--- src/rtl/seq_pkg.sv ---
// Shared definitions for the multicycle LEGv8 control path: sequencer state
// encoding, fault codes and the decoder-bank word widths.
package seq_pkg;

    localparam int CW_W_DEF = 31;
    localparam int K_W_DEF  = 64;

    localparam logic [1:0] ST_IDLE  = 2'd0;
    localparam logic [1:0] ST_EXEC  = 2'd1;
    localparam logic [1:0] ST_WAIT  = 2'd2;
    localparam logic [1:0] ST_FAULT = 2'd3;

    localparam logic [1:0] FC_NONE     = 2'b00;
    localparam logic [1:0] FC_TIMEOUT  = 2'b01;
    localparam logic [1:0] FC_OVERFLOW = 2'b10;

endpackage

--- src/rtl/stall_timer.sv ---
// Loadable wait counter for memory micro-steps; at_limit flags the cycle the
// count equals TIMEOUT.
module stall_timer #(
    parameter int TIMEOUT = 15,
    parameter int CNT_W   = 8
) (
    input  logic clock,
    input  logic reset,
    input  logic load,
    input  logic clear,
    input  logic inc,
    output logic at_limit
);

    logic [CNT_W-1:0] count_d, count_q;

    always_comb begin
        count_d = count_q;
        if (clear) begin
            count_d = '0;
        end else if (load) begin
            count_d = CNT_W'(1);
        end else if (inc) begin
            count_d = count_q + 1'b1;
        end
    end

    always_ff @(posedge clock) begin
        if (reset) begin
            count_q <= '0;
        end else begin
            count_q <= count_d;
        end
    end

    assign at_limit = (count_q == CNT_W'(TIMEOUT));

endmodule

--- src/rtl/multicycle_sequencer.sv ---
// Micro-step sequencer: latches an instruction, walks the decoder bank's
// micro-states, stalls on memory steps and faults on timeout or runaway.
module multicycle_sequencer
    import seq_pkg::*;
#(
    parameter int CW_W    = CW_W_DEF,
    parameter int K_W     = K_W_DEF,
    parameter int STATE_W = 3,
    parameter int TIMEOUT = 15
) (
    input  logic               clock,
    input  logic               reset,
    input  logic [31:0]        instr_in,
    input  logic               instr_valid,
    output logic               instr_ready,
    output logic [31:0]        ir,
    output logic [STATE_W-1:0] ustate,
    input  logic [CW_W-1:0]    dec_cw,
    input  logic [K_W-1:0]     dec_k,
    input  logic [STATE_W-1:0] dec_next,
    input  logic               dec_last,
    input  logic               dec_mem,
    input  logic               mem_ready,
    output logic [CW_W-1:0]    controlword,
    output logic [K_W-1:0]     constant,
    output logic               cw_valid,
    output logic               retire,
    output logic               fault,
    output logic [1:0]         fault_code
);

    localparam logic [STATE_W-1:0] STEP_MAX = '1;

    logic [1:0]         state_d, state_q;
    logic [31:0]        ir_d, ir_q;
    logic [STATE_W-1:0] ustate_d, ustate_q;
    logic [STATE_W-1:0] step_d, step_q;
    logic               fault_d, fault_q;
    logic [1:0]         fault_code_d, fault_code_q;

    logic step_done, overflow;
    logic tmr_load, tmr_clear, tmr_inc, tmr_at_limit;

    always_comb begin
        state_d      = state_q;
        ir_d         = ir_q;
        ustate_d     = ustate_q;
        step_d       = step_q;
        fault_d      = fault_q;
        fault_code_d = fault_code_q;
        instr_ready  = 1'b0;
        cw_valid     = 1'b0;
        retire       = 1'b0;
        tmr_load     = 1'b0;
        tmr_clear    = 1'b0;
        tmr_inc      = 1'b0;
        step_done    = 1'b0;
        overflow     = !dec_last && (step_q == STEP_MAX);

        case (state_q)
            ST_IDLE: begin
                instr_ready = 1'b1;
                if (instr_valid) begin
                    ir_d     = instr_in;
                    ustate_d = '0;
                    step_d   = '0;
                    state_d  = ST_EXEC;
                end
            end
            ST_EXEC: begin
                if (!dec_mem || mem_ready) begin
                    step_done = 1'b1;
                end else begin
                    tmr_load = 1'b1;
                    state_d  = ST_WAIT;
                end
            end
            ST_WAIT: begin
                // mem_ready takes priority over a timeout reached this cycle
                if (mem_ready) begin
                    tmr_clear = 1'b1;
                    step_done = 1'b1;
                end else if (tmr_at_limit) begin
                    state_d      = ST_FAULT;
                    fault_d      = 1'b1;
                    fault_code_d = FC_TIMEOUT;
                end else begin
                    tmr_inc = 1'b1;
                end
            end
            default: ;
        endcase

        // A runaway step is swallowed: it raises the fault instead of committing.
        if (step_done) begin
            if (overflow) begin
                state_d      = ST_FAULT;
                fault_d      = 1'b1;
                fault_code_d = FC_OVERFLOW;
            end else begin
                cw_valid = 1'b1;
                if (dec_last) begin
                    retire  = 1'b1;
                    state_d = ST_IDLE;
                end else begin
                    ustate_d = dec_next;
                    step_d   = step_q + 1'b1;
                    state_d  = ST_EXEC;
                end
            end
        end
    end

    always_ff @(posedge clock) begin
        if (reset) begin
            state_q      <= ST_IDLE;
            ir_q         <= '0;
            ustate_q     <= '0;
            step_q       <= '0;
            fault_q      <= 1'b0;
            fault_code_q <= FC_NONE;
        end else begin
            state_q      <= state_d;
            ir_q         <= ir_d;
            ustate_q     <= ustate_d;
            step_q       <= step_d;
            fault_q      <= fault_d;
            fault_code_q <= fault_code_d;
        end
    end

    stall_timer #(
        .TIMEOUT(TIMEOUT),
        .CNT_W  (8)
    ) u_stall_timer (
        .clock   (clock),
        .reset   (reset),
        .load    (tmr_load),
        .clear   (tmr_clear),
        .inc     (tmr_inc),
        .at_limit(tmr_at_limit)
    );

    assign ir          = ir_q;
    assign ustate      = ustate_q;
    assign controlword = cw_valid ? dec_cw : '0;
    assign constant    = cw_valid ? dec_k : '0;
    assign fault       = fault_q;
    assign fault_code  = fault_code_q;

endmodule

--- config.mk ---
export PLATFORM = asap7
export DESIGN_NAME = multicycle_sequencer
export DESIGN_NICKNAME = d
export VERILOG_FILES = /design/src/rtl/seq_pkg.sv /design/src/rtl/stall_timer.sv /design/src/rtl/multicycle_sequencer.sv
export SDC_FILE = /design/constraint.sdc
export NUM_CORES = 1
export LEC_CHECK = 0
export BUFFER_PORTS_ARGS = -buffer_cell BUFx2_ASAP7_75t_R
export CAP_MARGIN = 15
export CORE_MARGIN = 1
export CORE_UTILIZATION = 45
export CORNER = BC
export CTS_BUF_LIST = BUFx4_ASAP7_75t_R BUFx8_ASAP7_75t_R
export DETAILED_ROUTE_END_ITERATION = 10
export GPL_ROUTABILITY_DRIVEN = 0
export GPL_TIMING_DRIVEN = 0
export MAX_ROUTING_LAYER = M5
export PLACE_DENSITY = 0.9
export RECOVER_POWER = 100
export SLEW_MARGIN = 0
export SYNTH_ARGS = -nofsm -noshare
export SYNTH_HDL_FRONTEND = slang
export SYNTH_SLANG_ARGS = --single-unit
--- constraint.sdc ---
# times in ps, capacitances in fF
create_clock -name clock -period 320 [get_ports clock]
set_input_delay 16 -clock clock [delete_from_list [all_inputs] [get_ports clock]]
set_output_delay 16 -clock clock [all_outputs]
set_load 1 [all_outputs]
==> results of run 1 <==
## cells in the final DEF, fill, tap and decap left out, types with 2 or more instances in the layout
cell / count
AO21x1: 2
NAND2x1: 13
OR3x1: 8
OA21x2: 4
OA22x2: 2
AND4x1: 2
AND3x1: 9
AND2x2: 99
BUFx2: 333
OAI21x1: 2
INVx1: 48
XOR2x2: 3
BUFx4: 5
OR2x2: 34
OR4x1: 4
OA211x2: 35
NOR2x1: 6
AOI21x1: 6
DFFHQNx1: 51
## report_power, final
group | total [mW] | internal (mW) | switching [mW]
sequential | 0.302 | 0.288 | 0.0137
combinational | 0.458 | 0.269 | 0.189
clock | 0.140 | 0.0566 | 0.0829
## final cells by class
cell class	instances	share of cell area (%)
Buffer	21	2.295
Clock buffer	6	1.027
Clock inverter	2	0.2842
Inverter	48	3.148
Multi-Input combinational cell	234	33.79
Sequential cell	51	22.30
Tap cell	70	3.060
Timing Repair Buffer	312	34.10
## per-layer routing
| metal | up-vias | global-route usage (%) |
|---|---|---|
| M6 | 0 | - |
| M2 | 2140 | 23.87 |
| M5 | 0 | 6.804 |
| M4 | 179 | 7.313 |
| M1 | 1758 | - |
| M7 | - | - |
| M3 | 434 | 24.27 |
## critical path: cells and delay by family, from the launching register on
family	cells	cell delay, ps
buffers and inverters	4	82
and+or+nand+nor	2	54
DFF	1	53
AOI/OAI and AO/OA	1	29
## synthesized netlist by cell type, drive strengths merged
cell    instances
NOR2            6
XOR2            3
AND3            9
OA211          35
AOI221          1
AO21            2
OA21            4
OR3             8
OA22            2
AND4            2
AND2          100
AO32            1
AOI21           6
NAND2          13
INV            48
DFFHQN         51
AO33            1
NOR3            1
OAI21           2
BUF            21
OR4             4
OR2            34
## cells by family (layout without fill, tap and decap cells)
logic type | after synthesis | after routing | synth area share [%]
compound gates | 54 | 54 | 15.46
xor+xnor | 3 | 3 | 1.170
buf+inv | 69 | 389 | 9.007
flops | 51 | 51 | 36.17
simple gates | 177 | 177 | 38.19
## through the flow
step                      power (mW)  cells  utilization (%)  cell area [um^2]  worst slack, ps
after CTS                     0.8996    742            74.19             66.63            50.71
after detailed placement      0.7579    695            70.05             62.91            102.2
after global placement        0.7514    695            70.05             62.91            103.1
after floorplan               0.5850    354                -             41.12            124.4
final                         0.8991    744            74.27             66.70            37.06
after global routing          0.9258    744            74.27             66.70            29.67
## state kept, by name (all words and copies together), names as in the netlist
| signal | count |
|---|---|
| ir | 32 |
| fault_code | 2 |
| u_stall_timer.count_q | 8 |
| ustate | 3 |
| state_q | 2 |
| fault | 1 |
| step_q | 3 |
## final timing paths
kind / endpoint / start / slack, ps
max: constant[31] / state_q[1] / 37
min: ir[5] / instr_in[5] / 2
min reg2reg: ustate[1] / ustate[1] / 46
max reg2reg: u_stall_timer.count_q[7] / u_stall_timer.count_q[0] / 120
==> summary.txt, run 1 <==
Timing
  • WHS: 1.744 ps
  • Final Cycle Share: 88.42%
  • Fmax: 3534 MHz
  • Minimum clock period: 282.9 ps
  • Final hold vios: 0
  • Final Setup Violations: 0
  • Worst Skew: 3.635 ps
  • RSZ-0062 raised after global routing: false
  • Final Max Slew Viols: 0
  • Worst Tran Pin Value: 46.98 ps
  • Max-slew headroom: 85.32%
  • Fin Setup TNS: 0 ps

Synthesis
  • Post-synthesis cell area: 41.12 um^2
  • Net count after synthesis: 490
  • Largest area contributor in the netlist: DFFHQNx1
  • Yosys top cell area share: 36.17%
  • Register bit total from synthesis: 51
  • Post-synth cell types: 24
  • Yosys warns: 1
  • Sequential area share after synthesis: 36.17%
  • Syn Area/Cell: 0.1161 um^2
  • Ranking of synthesized cells by area: DFFHQNx1, AND2x2, OA211x2
  • Mapped Cells: 354

Die
  • CORE AREA: 89.81 um^2
  • Die Wd: 11.56 um
  • Die area: 133.6 um^2
  • Die Height: 11.56 um
  • I/O pin cnt: 272
  • Initial Util: 45.78%
  • Row cnt: 35

Routing
  • Post-DRT Antenna Nets: 0
  • # DRC: 0
  • DR vias: 4,511
  • M3 routed WL: 647 um
  • Max Used Layer: M5
  • Final WL: 1476 um
  • Wire per inst: 1.984 um
  • Iteration-0 DRC count of the detailed router: 116
  • Via density per instance: 6.063
  • Drt pass-1 iters: 4
  • DR WL M4: 228 um
  • M2 Wirelength: 448 um

Clocking
  • Post_cts resized: 0
  • CTS Buffer Depth: 2
  • Root Driver: BUFx4
  • Clk sink count: 51
  • CTS buffer count: 5
  • Post-CTS Hold Fix Bufs: 39
  • CTS tree: built
  • Postcts setup bufs: 0
  • Htree depth: 2
  • Clock-pin slew on the worst setup and hold paths: 23 ps
  • Worst-skew pair later-pin latency: 45 ps

Critical path
  • Reg2Reg Depth: 5
  • Crit path DAT: 267 ps
  • Slowest stage delay, CP: 53 ps
  • CP endpoint kind: output pin
  • Critical Path Most Common Cell: BUFx2
  • Critical-path cell list: INVx1 -> AND3x1 -> OA22x2 -> BUFx2 -> BUFx2 -> AND2x2 -> BUFx2
  • CP startpoint kind: flip-flop
  • CP Class: reg -> out
  • Required time of the critical path: 304 ps
  • CP max-delay cell: DFFHQNx1
  • Worst-path fanout max: 10

Hold path
  • Hold Crit Depth: 3
  • Hold WC Path Type: in -> reg

Place
  • Post-DP HPWL: 1203 um
  • IO Port Bufs: 271

Flow run
  • Max cap viols: 0

Pwr
  • IR drop worst, VDD: 5.852 mV
  • PD cells: 13,480 nW/um^2
  • Leakage: 44.98 nW

Run status
  • Status: completed

Cells and area
  • Area of the multi-input gates: 22.54 um^2
  • Register area: 14.87 um^2
  • Share of layout cells above drive strength 1: 77.15%
  • Nets: 809
  • Antenna cells: 0
  • Layout overhead on the synthesized area: 62.23%
  • Fillers: 444

Global routing
  • Congestion Overflow GR: 0
  • GRT Total Usage: 16.43%
  • Largest net degree at the start of global routing: 17
  • Vias in the first global route: 4,452
  • First-pass GRT wire length: 2160 um
(Power assumes the default switching activity.)
==> run 2, diff against run 1 <==
--- a/config.mk
+++ b/config.mk
@@ -14,7 +14,6 @@
 export DETAILED_ROUTE_END_ITERATION = 10
 export GPL_ROUTABILITY_DRIVEN = 0
 export GPL_TIMING_DRIVEN = 0
-export MAX_ROUTING_LAYER = M5
 export PLACE_DENSITY = 0.9
 export RECOVER_POWER = 100
 export SLEW_MARGIN = 0
==> run 2 against run 1 <==
  * Die area did not move
  * Clock skew fell by 0.94 ps
  * Cell count did not move
  * Critical path type unchanged
  * Highest routed layer unchanged
==> summary.txt, run 2 (synthesized netlist as in run 1, its figures left out) <==
Global routing
  • Vias in the first global route: 4,453
  • Congestion Overflow GR: 0
  • First-pass GRT wire length: 2169 um
  • Largest net degree at the start of global routing: 17
  • GRT Total Usage: 12.60%

Routing
  • M3 routed WL: 683 um
  • DR vias: 4,456
  • Post-DRT Antenna Nets: 0
  • Wire per inst: 1.980 um
  • # DRC: 0
  • Via density per instance: 5.989
  • Iteration-0 DRC count of the detailed router: 101
  • Final WL: 1473 um
  • M2 Wirelength: 439 um
  • Drt pass-1 iters: 4
  • DR WL M4: 234 um

Timing
  • Worst Tran Pin Value: 47.24 ps
  • Final Cycle Share: 87.87%
  • Fin Setup TNS: 0 ps
  • Final Max Slew Viols: 0
  • Final Setup Violations: 0
  • Fmax: 3556 MHz
  • RSZ-0062 raised after global routing: false
  • Max-slew headroom: 85.24%
  • Worst Skew: 2.696 ps
  • Final hold vios: 0
  • Minimum clock period: 281.2 ps

Clocking
  • Htree depth: 2
  • Post_cts resized: 0
  • Clk sink count: 51
  • CTS buffer count: 5
  • Clock-pin slew on the worst setup and hold paths: 22 ps
  • Postcts setup bufs: 0
  • Root Driver: BUFx4
  • CTS Buffer Depth: 2
  • CTS tree: built
  • Worst-skew pair later-pin latency: 44 ps

Critical path
  • CP top delay family: buffers and inverters
  • CP endpoint kind: output pin
  • Required time of the critical path: 304 ps
  • CP startpoint kind: flip-flop
  • Critical-path cell list: INVx1 -> AND3x1 -> OA22x2 -> BUFx2 -> BUFx2 -> AND2x2 -> BUFx2
  • Critical Path Most Common Cell: BUFx2
  • Worst-path fanout max: 10
  • Crit path DAT: 265 ps
  • Slowest stage delay, CP: 53 ps
  • CP Class: reg -> out
  • CP max-delay cell: DFFHQNx1
  • CP Buf/Inv Count: 4

Cells and area
  • Final design utilization: 74.27%
  • Layout overhead on the synthesized area: 62.23%
  • Max reg flops: 32
  • Commonest non-fill, non-tap cell in the layout: BUFx2
  • Most frequent cells in the layout: BUFx2, AND2x2, DFFHQNx1
  • Share of layout cells above drive strength 1: 77.15%
  • Antenna cells: 0
  • Non-Filler Instances: 744
  • Nets: 809

Die
  • Die Wd: 11.56 um
  • CORE AREA: 89.81 um^2
  • Die area: 133.6 um^2
  • Die Height: 11.56 um
  • I/O pin cnt: 272
  • Row cnt: 35
  • Initial Util: 45.78%

Place
  • Post-DP HPWL: 1203 um
  • IO Port Bufs: 271
  • Placed cells: 695

Pwr
  • Logic pwr share: 51.0%
  • Clock power frac: 15.4%
  • Power, Total: 0.8987 mW
  • Leakage: 44.98 nW
  • PD cells: 13,470 nW/um^2
  • Register share of total power: 33.6%
  • Int Pwr: 0.6138 mW
  • Switching Share: 31.69%
  • IR drop worst, VDD: 5.831 mV
  • NetSw: 0.2848 mW

Run status
  • Status: completed

Hold path
  • Hold WC Path Type: in -> reg

Flow run
  • Max cap viols: 0
==> run 2: cell counts in the layout (fill, tap and decap cells not counted) <==
No cell type changed its count.
==> run 2: stage by stage <==
step | setup slack (ps) | hold WS [ps] | cell area (um^2)
global route | 29.66 | 0.06354 | 66.70
floorplan | 124.4 | 21.17 | 41.12
global placement | 103.1 | 34.48 | 62.91
CTS | 50.79 | 1.311 | 66.63
finish | 38.82 | 1.988 | 66.70
detailed placement | 102.3 | 34.53 | 62.91
==> run 2: power by group through the flow <==
stage,sequential [mW],combinational (mW),clock (mW)
finish,0.302,0.458,0.139
global route,0.304,0.476,0.146
CTS,0.302,0.459,0.139
detailed placement,0.311,0.446,0
global placement,0.311,0.440,0
floorplan,0.310,0.275,0
==> run 2: worst min-delay path, delay by kind of cell <==
family                 cells  cell delay (ps)
AOI/OAI and AO/OA          1               21
buffers and inverters      2               22
==> run 2: path summary, 6_finish.rpt <==
kind	start	to	slack, ps	cells after the start
hold / removal	instr_in[26]	ir[26]	2	3
setup reg to reg	u_stall_timer.count_q[0]	u_stall_timer.count_q[7]	120	5
hold reg to reg	ustate[1]	ustate[1]	46	2
setup / recovery	state_q[1]	constant[31]	39	7
==> run 2: per-layer routing <==
layer | vias up | track usage (%) | share of wire (%)
M6 | 0 | 0 | 0
M7 | - | 0 | 0
M5 | 0 | 5.142 | 7.9
M2 | 2081 | 23.52 | 30
M4 | 175 | 7.669 | 16
M3 | 442 | 25.50 | 46
M1 | 1758 | - | -
==> run 2: area by class of cell <==
class	instances	area, um^2
Inverter	48	2.100
Fill cell	444	23.11
Clock inverter	2	0.1895
Sequential cell	51	14.87
Clock buffer	6	0.6853
Multi-Input combinational cell	234	22.54
Timing Repair Buffer	312	22.74
Buffer	21	1.531
Tap cell	70	2.041
==> run 2: what timing repair did <==
item                       in CTS  in global routing
hold endpoints to repair       36                  2
setup endpoints to repair       0                  0
hold buffers                   39                  2
==> run 3, diff against run 2 <==
--- a/config.mk
+++ b/config.mk
@@ -7,7 +7,7 @@
 export LEC_CHECK = 0
 export BUFFER_PORTS_ARGS = -buffer_cell BUFx2_ASAP7_75t_R
 export CAP_MARGIN = 15
-export CORE_MARGIN = 1
+export CORE_MARGIN = 2.5
 export CORE_UTILIZATION = 45
 export CORNER = BC
 export CTS_BUF_LIST = BUFx4_ASAP7_75t_R BUFx8_ASAP7_75t_R
==> run 3 against run 2 <==
  * Critical endpoint is now constant[20]
  * Sequential share of layout area is essentially flat
  * Cell count grew 0.13%
  * Global-route usage shrank 2.2 points
  * Largest power group unchanged
  * Total power grew 0.22%
==> summary.txt, run 3 (synthesized netlist as in run 1, its figures left out) <==
Run status
  • Status: completed

Critical path
  • CP Capture Point: constant[20]
  • R2R Path Start: u_stall_timer.count_q[0]
  • CP Class: reg -> out
  • CP endpoint kind: output pin
  • Crit path DAT: 265 ps
  • R2r endpoint: u_stall_timer.count_q[7]
  • CP startpoint kind: flip-flop
  • R2R setup slack: 122 ps
  • Required time of the critical path: 304 ps
  • Worst-path fanout max: 10
  • Setup crit start: state_q[1]
  • Reg2Reg Depth: 5

Cells and area
  • Antenna cells: 0
  • Max reg flops: 32
  • Register area: 14.87 um^2
  • Non-Filler Instances: 745
  • Share of layout cells above drive strength 1: 77.25%
  • Nets: 812
  • Commonest non-fill, non-tap cell in the layout: BUFx2
  • Final Cell Area: 66.79 um^2
  • Fillers: 401
  • Most frequent cells in the layout: BUFx2, AND2x2, DFFHQNx1
  • Layout overhead on the synthesized area: 62.45%
  • Area of the multi-input gates: 22.54 um^2

Timing
  • Worst Tran Pin Value: 47.15 ps
  • Final worst-path setup slack: 39.20 ps
  • Final hold vios: 0
  • Minimum clock period: 280.8 ps
  • RSZ-0062 raised after global routing: false
  • Final Cycle Share: 87.75%
  • Max-slew headroom: 85.26%
  • Fin Setup TNS: 0 ps
  • Final Max Slew Viols: 0
  • Worst Skew: 3.391 ps
  • Fmax: 3561 MHz
  • Final Setup Violations: 0

Global routing
  • GRT Total Usage: 10.40%
  • First-pass GRT wire length: 2663 um
  • Congestion Overflow GR: 0
  • Vias in the first global route: 4,308
  • Largest net degree at the start of global routing: 18

Routing
  • DR vias: 4,516
  • # DRC: 0
  • Via density per instance: 6.062
  • Iteration-0 DRC count of the detailed router: 71
  • M2 Wirelength: 496 um
  • Post-DRT Antenna Nets: 0
  • Final WL: 1928 um
  • Drt pass-1 iters: 4
  • DR WL M4: 306 um
  • Wire per inst: 2.588 um
  • M3 routed WL: 825 um

Pwr
  • Clock power frac: 14.8%
  • Register share of total power: 33.6%
  • Leakage: 45.04 nW
  • PD cells: 13,490 nW/um^2
  • Int Pwr: 0.6032 mW
  • NetSw: 0.2974 mW
  • Logic pwr share: 51.6%
  • IR drop worst, VDD: 4.358 mV
  • Switching Share: 33.02%

Die
  • Die Wd: 14.56 um
  • I/O pin cnt: 272
  • Die Height: 14.56 um
  • Row cnt: 34
  • Die area: 211.9 um^2
  • CORE AREA: 87.25 um^2
  • Initial Util: 47.13%

Clocking
  • Root Driver: BUFx4
  • Postcts setup bufs: 0
  • CTS tree: built
  • Worst-skew pair later-pin latency: 45 ps
  • Clock-pin slew on the worst setup and hold paths: 23 ps
  • CTS Buffer Depth: 2
  • CTS buffer count: 5
  • Htree depth: 2
  • Clk sink count: 51

Place
  • IO Port Bufs: 271
  • Pre-CTS setup slack: 102.1 ps
  • Placed inst area: 62.85 um^2
  • Placed cells: 693
  • Post-DP HPWL: 1638 um

Flow run
  • Max cap viols: 0

Hold path
  • Hold Path Origin: instr_in[28]
  • Hold WC Path Type: in -> reg
run 3: repair_timing:
item / 4_1_cts / 5_1_grt
hold buffers: 39 / 5
endpoints found under the hold margin: 36 / 5
gates resized for setup: 0 / 0
run 3: worst min-delay path by stage:
stage | endpoint | slack (ps) | depth (start not counted)
finish | ir[28] | 0.9 | 3
detailed placement | ustate[0] | 35 | 3
global placement | ustate[1] | 35 | 3
floorplan | ustate[0] | 21 | 2
CTS | ir[28] | 0.5 | 3
global route | ir[10] | 0.2 | 3
run 3: cell type report:
class | count | area share, %
repair buffers | 315 | 34.38
plain buffers | 21 | 2.292
clock buffers | 5 | 0.7640
clock inverters | 3 | 0.4366
multi-input cells | 234 | 33.75
inverters | 48 | 3.143
well taps | 68 | 2.969
flip-flops and latches | 51 | 22.27
run 3: worst max-delay path, stage by stage, from the launching register on:
cell and delay (ps):
DFFHQNx1 53, INVx1 17, AND3x1 34, OA22x2 28
BUFx2 24, BUFx2 26, AND2x2 19, BUFx2 14
run 3: layer usage:
layer | track usage (%) | vias up | part of all wire (%)
M7 | 0 | - | 0
M2 | 14.63 | 2114 | 26
M1 | - | 1764 | -
M4 | 8.659 | 201 | 16
M6 | 0 | 0 | 0
M5 | 9.025 | 0 | 16
M3 | 19.54 | 437 | 43
run 3: power groups by stage:
stage               Clock (mW)  Sequential (mW)  Combinational (mW)
global route             0.140            0.304               0.487
detailed placement           0            0.312               0.457
CTS                      0.132            0.302               0.470
global placement             0            0.311               0.452
finish                   0.134            0.303               0.464
floorplan                    0            0.310               0.275
run 3: per-stage QoR:
step / total power [mW] / util (%) / hold slack, ps
4_1_cts: 0.9041 / 76.22 / 0.4951
5_1_grt: 0.9310 / 76.55 / 0.1668
2_1_floorplan: 0.5850 / - / 21.17
6_report: 0.9007 / 76.55 / 0.8677
3_3_place_gp: 0.7630 / 72.04 / 34.52
3_5_place_dp: 0.7689 / 72.04 / 35.01
